**src/rtl/muldiv_unit.sv**
```systemverilog
// Iterative radix-2 multiply / restoring divide unit for MULT, MULTU, DIV and DIVU.
// One shared accumulator/shift datapath produces one bit per clock; HI/LO are written once per operation.
module muldiv_unit #(
    parameter int WIDTH = 32,
    parameter int CNT_W = 6
) (
    input  logic             clk,
    input  logic             reset,
    input  logic             start,
    input  logic [1:0]       op,
    input  logic [WIDTH-1:0] a,
    input  logic [WIDTH-1:0] b,
    output logic [WIDTH-1:0] hi,
    output logic [WIDTH-1:0] lo,
    output logic             busy,
    output logic             ready,
    output logic             div_zero
);

    typedef enum logic [1:0] {IDLE, CALC, FIXUP, DONE} state_t;

    state_t           state;
    logic [CNT_W-1:0] cnt;
    logic             is_div;
    logic             neg_lo;
    logic             neg_hi;
    logic [WIDTH-1:0] acc;
    logic [WIDTH-1:0] low;
    logic [WIDTH-1:0] opnd;

    logic signed [WIDTH-1:0] a_s;
    logic signed [WIDTH-1:0] b_s;
    logic                    signed_op;
    logic                    a_neg;
    logic                    b_neg;
    logic [WIDTH:0]          mul_sum;
    logic [WIDTH:0]          rem_sh;
    logic [WIDTH:0]          diff;

    function automatic logic [WIDTH-1:0] neg_w(input logic [WIDTH-1:0] v, input logic en);
        return en ? (~v + WIDTH'(1)) : v;
    endfunction

    function automatic logic [2*WIDTH-1:0] neg_2w(input logic [2*WIDTH-1:0] v, input logic en);
        return en ? (~v + (2*WIDTH)'(1)) : v;
    endfunction

    assign a_s       = a;
    assign b_s       = b;
    assign signed_op = ~op[0];
    assign a_neg     = signed_op && (a_s < 0);
    assign b_neg     = signed_op && (b_s < 0);

    // acc holds the upper product half during MUL and the partial remainder during DIV;
    // low holds the multiplier (shifting out) or the dividend/quotient (shifting through).
    always_comb begin
        mul_sum = {1'b0, acc} + (low[0] ? {1'b0, opnd} : '0);
        rem_sh  = {acc, low[WIDTH-1]};
        diff    = rem_sh - {1'b0, opnd};
    end

    always_ff @(posedge clk or posedge reset) begin
        if (reset) begin
            state    <= IDLE;
            cnt      <= '0;
            is_div   <= 1'b0;
            neg_lo   <= 1'b0;
            neg_hi   <= 1'b0;
            acc      <= '0;
            low      <= '0;
            opnd     <= '0;
            hi       <= '0;
            lo       <= '0;
            busy     <= 1'b0;
            ready    <= 1'b0;
            div_zero <= 1'b0;
        end else begin
            case (state)
                IDLE: begin
                    if (start) begin
                        is_div <= op[1];
                        neg_lo <= a_neg ^ b_neg;
                        neg_hi <= a_neg;
                        acc    <= '0;
                        cnt    <= '0;
                        busy   <= 1'b1;
                        if (op[1]) begin
                            low  <= neg_w(a, a_neg);
                            opnd <= neg_w(b, b_neg);
                        end else begin
                            low  <= neg_w(b, b_neg);
                            opnd <= neg_w(a, a_neg);
                        end
                        if (op[1] && (b == '0)) begin
                            state    <= DONE;
                            ready    <= 1'b1;
                            div_zero <= 1'b1;
                        end else begin
                            state <= CALC;
                        end
                    end
                end
                CALC: begin
                    if (is_div) begin
                        acc <= diff[WIDTH] ? rem_sh[WIDTH-1:0] : diff[WIDTH-1:0];
                        low <= {low[WIDTH-2:0], ~diff[WIDTH]};
                    end else begin
                        acc <= mul_sum[WIDTH:1];
                        low <= {mul_sum[0], low[WIDTH-1:1]};
                    end
                    cnt <= cnt + CNT_W'(1);
                    if (cnt == CNT_W'(WIDTH - 1)) begin
                        state <= FIXUP;
                    end
                end
                FIXUP: begin
                    if (is_div) begin
                        lo <= neg_w(low, neg_lo);
                        hi <= neg_w(acc, neg_hi);
                    end else begin
                        {hi, lo} <= neg_2w({acc, low}, neg_lo);
                    end
                    state <= DONE;
                    ready <= 1'b1;
                end
                DONE: begin
                    state    <= IDLE;
                    busy     <= 1'b0;
                    ready    <= 1'b0;
                    div_zero <= 1'b0;
                end
                default: begin
                    state <= IDLE;
                    busy  <= 1'b0;
                    ready <= 1'b0;
                end
            endcase
        end
    end

endmodule

```
**config.mk**
```make
export PLATFORM = ihp-sg13g2
export DESIGN_NAME = muldiv_unit
export DESIGN_NICKNAME = d
export VERILOG_FILES = /design/src/rtl/muldiv_unit.sv
export SDC_FILE = /design/constraint.sdc
export NUM_CORES = 1
export LEC_CHECK = 0
export ABC_AREA = 1
export BUFFER_PORTS_ARGS = -buffer_cell sg13g2_buf_2
export CAP_MARGIN = 40
export CORE_AREA = 22 22 222 245
export CTS_CLUSTER_DIAMETER = 80
export CTS_CLUSTER_SIZE = 6
export DETAILED_ROUTE_END_ITERATION = 12
export DIE_AREA = 0 0 244 267
export GPL_TIMING_DRIVEN = 1
export PLACE_DENSITY = 0.84
export SYNTH_ARGS = -nofsm -noshare
export SYNTH_HDL_FRONTEND = slang
export SYNTH_SLANG_ARGS = --single-unit
```
**constraint.sdc**
```tcl
create_clock -name clk -period 5.1 [get_ports clk]
set_input_delay 1.02 -clock clk [delete_from_list [all_inputs] [get_ports clk]]
set_output_delay 1.02 -clock clk [all_outputs]
set_load 0.005 [all_outputs]
```
==> results of run 1 <==
==> logic make-up after synthesis <==
kind of cell / synth area share (%)
buffers and inverters: 11.0
flip-flops: 33.9
XOR/XNOR: 8.38
AND/OR/NAND/NOR: 28.9
AO/OA/AOI/OAI: 17.8
==> registers in the layout, indices dropped and copies added, names as in the netlist <==
register	cells
acc	32
hi	32
lo	32
low	32
opnd	32
cnt	6
state	2
busy	1
div_zero	1
is_div	1
neg_hi	1
neg_lo	1
ready	1
==> metal layers <==
metal   vias up  track usage [%]
Metal4       15            0.829
Metal1     6997                -
Metal2     6384             27.5
Metal3      785             18.6
Metal5        -                0
==> worst max-delay path: cells and delay by family <==
family                 cells  cell delay, ns
AO/OA/AOI/OAI              1            0.09
buffers and inverters      4            0.26
AND/OR/NAND/NOR           23            3.01
==> area by class of cell <==
class | instances | area (sq um)
inverters | 170 | 1030
fillers | 2314 | 16500
flip-flops and latches | 174 | 8520
clock inverters | 14 | 76.2
repair buffers | 279 | 2270
multi-input cells | 1481 | 13800
clock buffers | 49 | 1500
==> path summary, 6_finish.rpt <==
kind,start,cells after the start,endpoint
worst max-delay path,a[0],28,opnd[31]$_DFFE_PP0P_
worst min-delay path,cnt[4]$_DFFE_PP0P_,2,cnt[4]$_DFFE_PP0P_
worst max register to register,low[0]$_DFFE_PP0P_,36,hi[30]$_DFFE_PP0P_
worst min register to register,cnt[4]$_DFFE_PP0P_,2,cnt[4]$_DFFE_PP0P_
max in group asynchronous,reset,7,opnd[13]$_DFFE_PP0P_
min in group asynchronous,reset,2,acc[25]$_DFFE_PP0P_
==> cell usage after synthesis <==
master,n
nand2b_2,7
or3_1,2
xnor2_1,119
and3_1,1
nor3_2,9
a21oi_1,212
buf_8,31
inv_4,6
o21ai_1,177
nand2_2,37
inv_8,2
dlygate4sd2_1,1
buf_2,8
nand4_1,12
and2_1,3
xor2_1,26
nor2_1,204
nor2b_2,2
nand2b_1,32
buf_16,1
inv_1,135
a21o_1,8
a22oi_1,60
a221oi_1,6
or2_1,5
nand3_1,109
buf_4,18
dfrbpq_1,174
nand3b_1,23
nor4_2,1
inv_2,27
nor4_1,4
buf_1,83
nor2b_1,44
a21oi_2,7
nor2_2,15
nand2_1,307
nor3_1,49
==> power groups by stage <==
stage | clock network (mW) | logic [mW] | registers, mW
after global routing | 1.47 | 0.131 | 1.82
after detailed placement | 0 | 0.118 | 1.84
after global placement | 0 | 0.116 | 1.84
after CTS | 1.41 | 0.119 | 1.82
after floorplan | 0 | 0.0654 | 1.85
final | 1.41 | 0.122 | 1.82
==> per-stage QoR <==
stage	utilization, %	total power, mW	setup slack (ns)	std cells
2_1_floorplan	-	1.92	0.915	1967
3_3_place_gp	58.6	1.95	0.881	2104
3_5_place_dp	58.6	1.96	0.774	2104
4_1_cts	62.3	3.35	1.05	2167
5_1_grt	62.3	3.42	0.632	2167
6_report	62.3	3.35	0.968	2167
==> impl_metrics.json, run 1 <==
{
  "worstPathRequired_ns": 5.35,
  "drive_gt1_share_pct": 13.7,
  "finalWirelength_um": 57900,
  "drc": 0,
  "maxCapViolCount": 0,
  "ys_types": 38,
  "status": "finished, violations left",
  "crit_type": "in -> reg",
  "p_sw_uw": 546,
  "final_area_sq_um": 27300,
  "synth_cells": 1967,
  "layout_commonest_cell": "nand2_1",
  "dr.pass1.iters": 5,
  "leakagePower_nw": 1200,
  "placed_cell_area_sq_um": 25700,
  "tightest_slew_ns": 0.472,
  "slowest_stage": "nand3_1",
  "clkTransAtPathRegs_ns": 0.03,
  "irDropWorstVdd_v": 0.00542,
  "grt_overflow_total": 0,
  "grt_max_degree": 17,
  "io_buffer_count": 135,
  "die_h_um": 267,
  "yosysSeqAreaShare_pct": 33.9,
  "rrSetupSlack_ns": 1.12,
  "hold_buffers": 0,
  "clock_sinks": 174,
  "cts_tree": "done",
  "slowest_delay_ns": 0.21,
  "fin_nets": 2224,
  "seq_power_share_pct": 54.4,
  "numCtsBuffers": 49,
  "h-tree-depth": 5,
  "drv_fanout": 1,
  "vias": 14200,
  "start_kind": "primary input",
  "start_util_pct": 57.4,
  "area_growth_syn_to_layout_pct": 8.45,
  "cts_resized": 0,
  "dr.first_iter.drc_count": 1052,
  "clock_skew_ns": 0.00770,
  "finalHoldViolCount": 0,
  "finalSetupViolCount": 0,
  "drt-vias-per-instance": 6.54,
  "fp.coreArea_sq_um": 43800,
  "place_congestion": 0.566,
  "ys_top_cells_by_area": "dfrbpq_1 (34%), nand2_1 (8.9%), a21oi_1 (7.7%)",
  "cp_common_cell": "or2_1",
  "diodes": 0,
  "syn-cell-area_sq_um": 25100,
  "synth_warnings": 1,
  "fin_crit_ns": 4.13,
  "p_per_area_nw_per_um2": 123,
  "grtUsageTotal_pct": 11.5,
  "grt_antenna_before_repair": 0,
  "final.period_utilization_pct": 81.0,
  "p_clk_share_pct": 42.0,
  "worst_setup_path_end_kind": "flop",
  "p_int_mw": 2.80,
  "violations": "max-fanout violations",
  "report.final.slew_viol_count": 0,
  "dp_hpwl_um": 46700,
  "syn_nets": 2036,
  "mostFrequentLayoutCells": "nand2_1 (307), a21oi_1 (212), nor2_1 (204)",
  "top_layer": "Metal5",
  "wl_metal2_um": 26600,
  "p_sw_share_pct": 16.3,
  "wl_per_cell_um": 26.7,
  "max_freq_mhz": 242,
  "ant_nets": 0,
  "relSlewSlack_pct": 81.2,
  "synth.avg_cell_area_sq_um": 12.8,
  "clk_latency_ns": 0.38,
  "cts_root_buf": "buf_8",
  "p_comb_share_pct": 3.6,
  "worstPathMaxFanout": 4,
  "yosys.area.top_type": "dfrbpq_1",
  "synth_top_area_share_pct": 33.9,
  "rsz0062_at_grt": "no",
  "n_tap_cell": 0,
  "grt_pass1_wl_um": 89400,
  "die_x_um": 244,
  "wl_metal4_um": 5210,
  "ys_ff_latch": 174,
  "worstHoldPathType": "reg -> reg",
  "io_pins": 136,
  "first_global_vias": 13400,
  "metal3_length_um": 26000,
  "setup_tns_ns": 0,
  "dieArea_sq_um": 65100,
  "holdWs_ns": 0.291,
  "cts_setup_buffers": 0,
  "fp-row-count": 58,
  "clockBufferDepth": 3,
  "arrival_ns": 4.38
}
No activity file was read; power rests on OpenSTA's default activity.
==> run 2, diff against run 1 <==
- clock period: 5.1 -> 4 ns (I/O delays scaled with it)
==> impl_metrics.json, run 2 (synthesized netlist as in run 1, its figures left out) <==
{
  "min_path_cells": 2,
  "irDropWorstVdd_v": 0.00474,
  "area_growth_syn_to_layout_pct": 9.75,
  "finalWirelength_um": 58000,
  "clk_latency_ns": 0.38,
  "rsz0062_at_grt": "yes",
  "worstHoldPathType": "reg -> reg",
  "start_kind": "flop",
  "diodes": 0,
  "fin_cells": 2201,
  "dp_cells": 2113,
  "dr.first_iter.drc_count": 1031,
  "start_util_pct": 57.4,
  "grt_max_degree": 17,
  "worst_setup_path_end_kind": "flop",
  "metal3_length_um": 26100,
  "leakagePower_nw": 1180,
  "drive_gt1_share_pct": 14.6,
  "final.period_utilization_pct": 95.0,
  "grt_pass1_wl_um": 88000,
  "drv_fanout": 1,
  "place_congestion": 0.565,
  "io_pins": 136,
  "wl_metal2_um": 27300,
  "clock_sinks": 174,
  "final_area_sq_um": 27600,
  "clockBufferDepth": 3,
  "arrival_ns": 4.05,
  "drt-vias-per-instance": 6.45,
  "ff_latch_area_sq_um": 8530,
  "numCtsBuffers": 49,
  "n_tap_cell": 0,
  "place_ws_ns": 0.00781,
  "relSlewSlack_pct": 79.0,
  "dp_hpwl_um": 46500,
  "cp_top_family": "simple AND/OR/NAND/NOR gates",
  "dr.pass1.iters": 5,
  "worstPathMaxFanout": 5,
  "fp-row-count": 58,
  "placed_cell_area_sq_um": 25700,
  "rr_startpoint": "low[0]$_DFFE_PP0P_",
  "clkTransAtPathRegs_ns": 0.03,
  "hold_buffers": 0,
  "cts_tree": "done",
  "fin_crit_ns": 3.80,
  "worst_slack_ns": 0.201,
  "slowest_delay_ns": 0.24,
  "multiInputGateArea_sq_um": 13900,
  "finalPower_mw": 4.27,
  "mostFrequentLayoutCells": "nand2_1 (304), a21oi_1 (211), nor2_1 (203)",
  "wl_metal4_um": 4550,
  "clock_skew_ns": 0.00786,
  "first_global_vias": 13400,
  "violations": "max-fanout violations",
  "p_per_area_nw_per_um2": 155,
  "grt_overflow_total": 0,
  "io_buffer_count": 135,
  "vias": 14200,
  "ant_nets": 0,
  "worstPathRequired_ns": 4.25,
  "max_freq_mhz": 263,
  "holdWs_ns": 0.290,
  "fin_util_pct": 63.0,
  "maxCapViolCount": 0,
  "cts_root_buf": "buf_8",
  "wl_per_cell_um": 26.4,
  "finalSetupViolCount": 0,
  "layout_commonest_cell": "nand2_1",
  "hold_start": "neg_hi$_DFFE_PP0P_",
  "grt_antenna_before_repair": 0,
  "die_h_um": 267,
  "setup_tns_ns": 0,
  "fin_nets": 2258,
  "slowest_stage": "nor4_2",
  "nFillCells": 2287,
  "dieArea_sq_um": 65100,
  "rrSetupSlack_ns": 0.20,
  "die_x_um": 244,
  "crit_type": "reg -> reg",
  "worstReg2RegEnd": "hi[30]$_DFFE_PP0P_",
  "drc": 0,
  "status": "finished, violations left",
  "r2r_cells": 37,
  "report.final.slew_viol_count": 0,
  "fp.coreArea_sq_um": 43800,
  "finalHoldViolCount": 0,
  "cp_num_buf_inv": 2,
  "cp_common_cell": "nand2_2",
  "h-tree-depth": 5,
  "grtUsageTotal_pct": 11.4,
  "holdPathEnd": "neg_hi$_DFFE_PP0P_",
  "tightest_slew_ns": 0.526
}
==> run 2: changes by cell type in the layout (fill, tap and decap cells not counted), moves of 3 or more <==
| cell | previous run | this run |
|---|---|---|
| buf_2 | 135 | 145 |
| buf_4 | 0 | 3 |
| nand2_1 | 307 | 304 |
| dfrbpq_2 | 0 | 6 |
| dfrbpq_1 | 174 | 168 |
| buf_1 | 144 | 165 |
| nand2_2 | 37 | 40 |
==> run 2: worst max path at each step <==
| stage | startpoint | end | slack, ns | cells past startpoint |
|---|---|---|---|---|
| final | low[0]$_DFFE_PP0P_ | hi[30]$_DFFE_PP0P_ | 0.20 | 37 |
| after detailed placement | a[0] | low[28]$_DFFE_PP0P_ | 0.008 | 30 |
| after global routing | low[1]$_DFFE_PP0P_ | hi[30]$_DFFE_PP0P_ | -0.07 | 37 |
| after floorplan | reset | acc[0]$_DFFE_PP0P_ | 0.04 | 1 |
| after CTS | low[31]$_DFFE_PP0P_ | acc[17]$_DFFE_PP0P_ | 0.17 | 42 |
| after global placement | b[1] | ready$_DFFE_PP0P_ | 0.14 | 30 |
==> run 2: per-layer routing <==
layer | share of wire [%] | global-route usage [%] | vias to the layer above
Metal1 | - | - | 7055
Metal2 | 47 | 27.1 | 6454
Metal3 | 45 | 18.6 | 671
Metal4 | 7.8 | 0.967 | 11
Metal5 | 0.17 | 0 | -
==> run 2: final cells by class <==
| class | instances | share of cell area [%] |
|---|---|---|
| clock inverter | 14 | 0.276 |
| sequential | 174 | 30.9 |
| inverter | 170 | 3.76 |
| clock buffer | 49 | 5.45 |
| multi-input combinational | 1481 | 50.3 |
| timing repair buffer | 313 | 9.27 |
==> run 2: timing repair <==
action                     4_1_cts  5_1_grt
gates resized for setup          0       24
setup endpoints to repair        0       45
hold endpoints to repair         0        0
setup buffers                    0       25
==> run 2: tightest hold or removal path: stages, from the launching register on <==
cell and delay, ns:
dfrbpq_1 0.18, nand2_1 0.04, o21ai_1 0.04
==> run 2: power breakdown <==
group / total, mW / internal [mW] / switching [mW]
clock: 1.79 / 1.20 / 0.593
combinational: 0.153 / 0.0545 / 0.0981
sequential: 2.32 / 2.32 / 0
total: 4.27 / 3.57 / 0.692
==> run 3, diff against run 2 <==
- CORE_AREA: 22 22 222 245 -> 22 22 243 224
- DIE_AREA: 0 0 244 267 -> 0 0 265 246
- clock period: 4 -> 3.5 ns (I/O delays scaled with it)
==> impl_metrics.json, run 3 (synthesized netlist as in run 1, its figures left out) <==
{
  "io_pins": 136,
  "worstPathRequired_ns": 3.74,
  "worstPathMaxFanout": 4,
  "grt_antenna_before_repair": 0,
  "finalWirelength_um": 74100,
  "wl_metal2_um": 33300,
  "place_congestion": 0.548,
  "leakagePower_nw": 1090,
  "drc": 0,
  "slowest_stage": "dfrbpq_2",
  "max_freq_mhz": 253,
  "tightest_slew_ns": 0.468,
  "clk_latency_ns": 0.39,
  "report.final.slew_viol_count": 0,
  "dieArea_sq_um": 65200,
  "dp_hpwl_um": 48400,
  "drt-vias-per-instance": 6.83,
  "die_h_um": 246,
  "slowest_delay_ns": 0.21,
  "vias": 17200,
  "placed_cell_area_sq_um": 26800,
  "first_global_vias": 14600,
  "cts_root_buf": "buf_8",
  "numCtsBuffers": 49,
  "cp_common_cell": "buf_1",
  "final.period_utilization_pct": 113,
  "irDropWorstVdd_v": 0.00371,
  "fin_crit_ns": 3.95,
  "dp_cells": 2258,
  "drv_fanout": 1,
  "worstHoldPathType": "reg -> reg",
  "fp.coreArea_sq_um": 44200,
  "start_kind": "flop",
  "worst_slack_ns": -0.448,
  "h-tree-depth": 5,
  "diodes": 0,
  "drive_gt1_share_pct": 17.8,
  "arrival_ns": 4.19,
  "setup_tns_ns": -3.04,
  "layout_commonest_cell": "buf_1",
  "clock_skew_ns": 0.0219,
  "wl_metal4_um": 11500,
  "crit_type": "reg -> reg",
  "dr.pass1.iters": 5,
  "finalSetupViolCount": 23,
  "grt_pass1_wl_um": 97100,
  "violations": "max-fanout violations, negative setup slack",
  "p_per_area_nw_per_um2": 161,
  "wl_per_cell_um": 29.4,
  "area_growth_syn_to_layout_pct": 22.1,
  "worst_setup_path_end_kind": "flop",
  "grt_max_degree": 17,
  "maxCapViolCount": 0,
  "mostFrequentLayoutCells": "buf_1 (448), nand2_1 (240), nor2_1 (199), a21oi_1 (199), o21ai_1 (177)",
  "final_area_sq_um": 30700,
  "io_buffer_count": 135,
  "fin_cells": 2516,
  "rsz0062_at_grt": "yes",
  "fin_nets": 2573,
  "top_layer": "Metal5",
  "cts_tree": "done",
  "clockBufferDepth": 3,
  "finalPower_mw": 4.95,
  "fp-row-count": 53,
  "ant_nets": 0,
  "n_tap_cell": 0,
  "finalHoldViolCount": 0,
  "grtUsageTotal_pct": 12.4,
  "clock_sinks": 174,
  "dr.first_iter.drc_count": 1804,
  "die_x_um": 265,
  "clkTransAtPathRegs_ns": 0.03,
  "grt_overflow_total": 0,
  "relSlewSlack_pct": 81.4,
  "metal3_length_um": 28700,
  "status": "finished, violations left",
  "start_util_pct": 56.8
}
-- run 3: cell types whose count changed in the layout (fill, tap and decap cells not counted), sizes merged --
| cell | change |
|---|---|
| buf | +315 |
-- run 3: critical path: cells and delay by family, from the launching register on --
kind / cells / cell delay [ns]
AND/OR/NAND/NOR: 9 / 0.82
AO/OA/AOI/OAI: 2 / 0.17
flip-flops: 1 / 0.21
buffers and inverters: 33 / 2.60
-- run 3: per-stage QoR --
| step | utilization (%) | hold WS [ns] | setup slack (ns) |
|---|---|---|---|
| 6_report | 69.4 | 0.294 | -0.448 |
| 5_1_grt | 69.4 | 0.310 | -0.562 |
| 4_1_cts | 65.5 | 0.293 | 0.00507 |
| 3_5_place_dp | 60.7 | 0.283 | -0.294 |
| 3_3_place_gp | 60.7 | 0.280 | -0.174 |
| 2_1_floorplan | - | 0.266 | 0.0962 |
-- run 3: what timing repair did --
action	4_1_cts	5_1_grt
hold buffers	0	0
pin swaps	4	48
setup buffers	66	150
endpoints found under the setup margin	31	64
resized for setup	10	149
-- run 3: report_power, final --
group	total (mW)	switching, mW	internal, mW
clock	2.10	0.731	1.37
combinational	0.195	0.128	0.0666
sequential	2.65	0	2.65
-- run 3: final timing paths --
check / start / slack [ns] / end / cells past startpoint
max: acc[0]$_DFFE_PP0P_ / -0.45 / acc[5]$_DFFE_PP0P_ / 44
min: div_zero$_DFFE_PP0P_ / 0.29 / div_zero$_DFFE_PP0P_ / 2
max reg2reg: acc[0]$_DFFE_PP0P_ / -0.45 / acc[5]$_DFFE_PP0P_ / 44
min reg2reg: div_zero$_DFFE_PP0P_ / 0.29 / div_zero$_DFFE_PP0P_ / 2
max in group asynchronous: reset / 1.91 / opnd[18]$_DFFE_PP0P_ / 6
min in group asynchronous: reset / 0.60 / low[2]$_DFFE_PP0P_ / 2
-- run 3: final cells by class --
type	instances	area, sq um
multi-input combinational	1481	14300
fill	1966	13600
sequential	174	8540
timing repair buffer	628	5270
clock buffer	49	1500
inverter	170	1030
clock inverter	14	76.2
-- run 3: per-layer routing --
layer	up-vias	GRT usage [%]
Metal3	1637	19.1
Metal5	-	0
Metal2	7742	31.1
Metal1	7684	-
Metal4	120	0.813
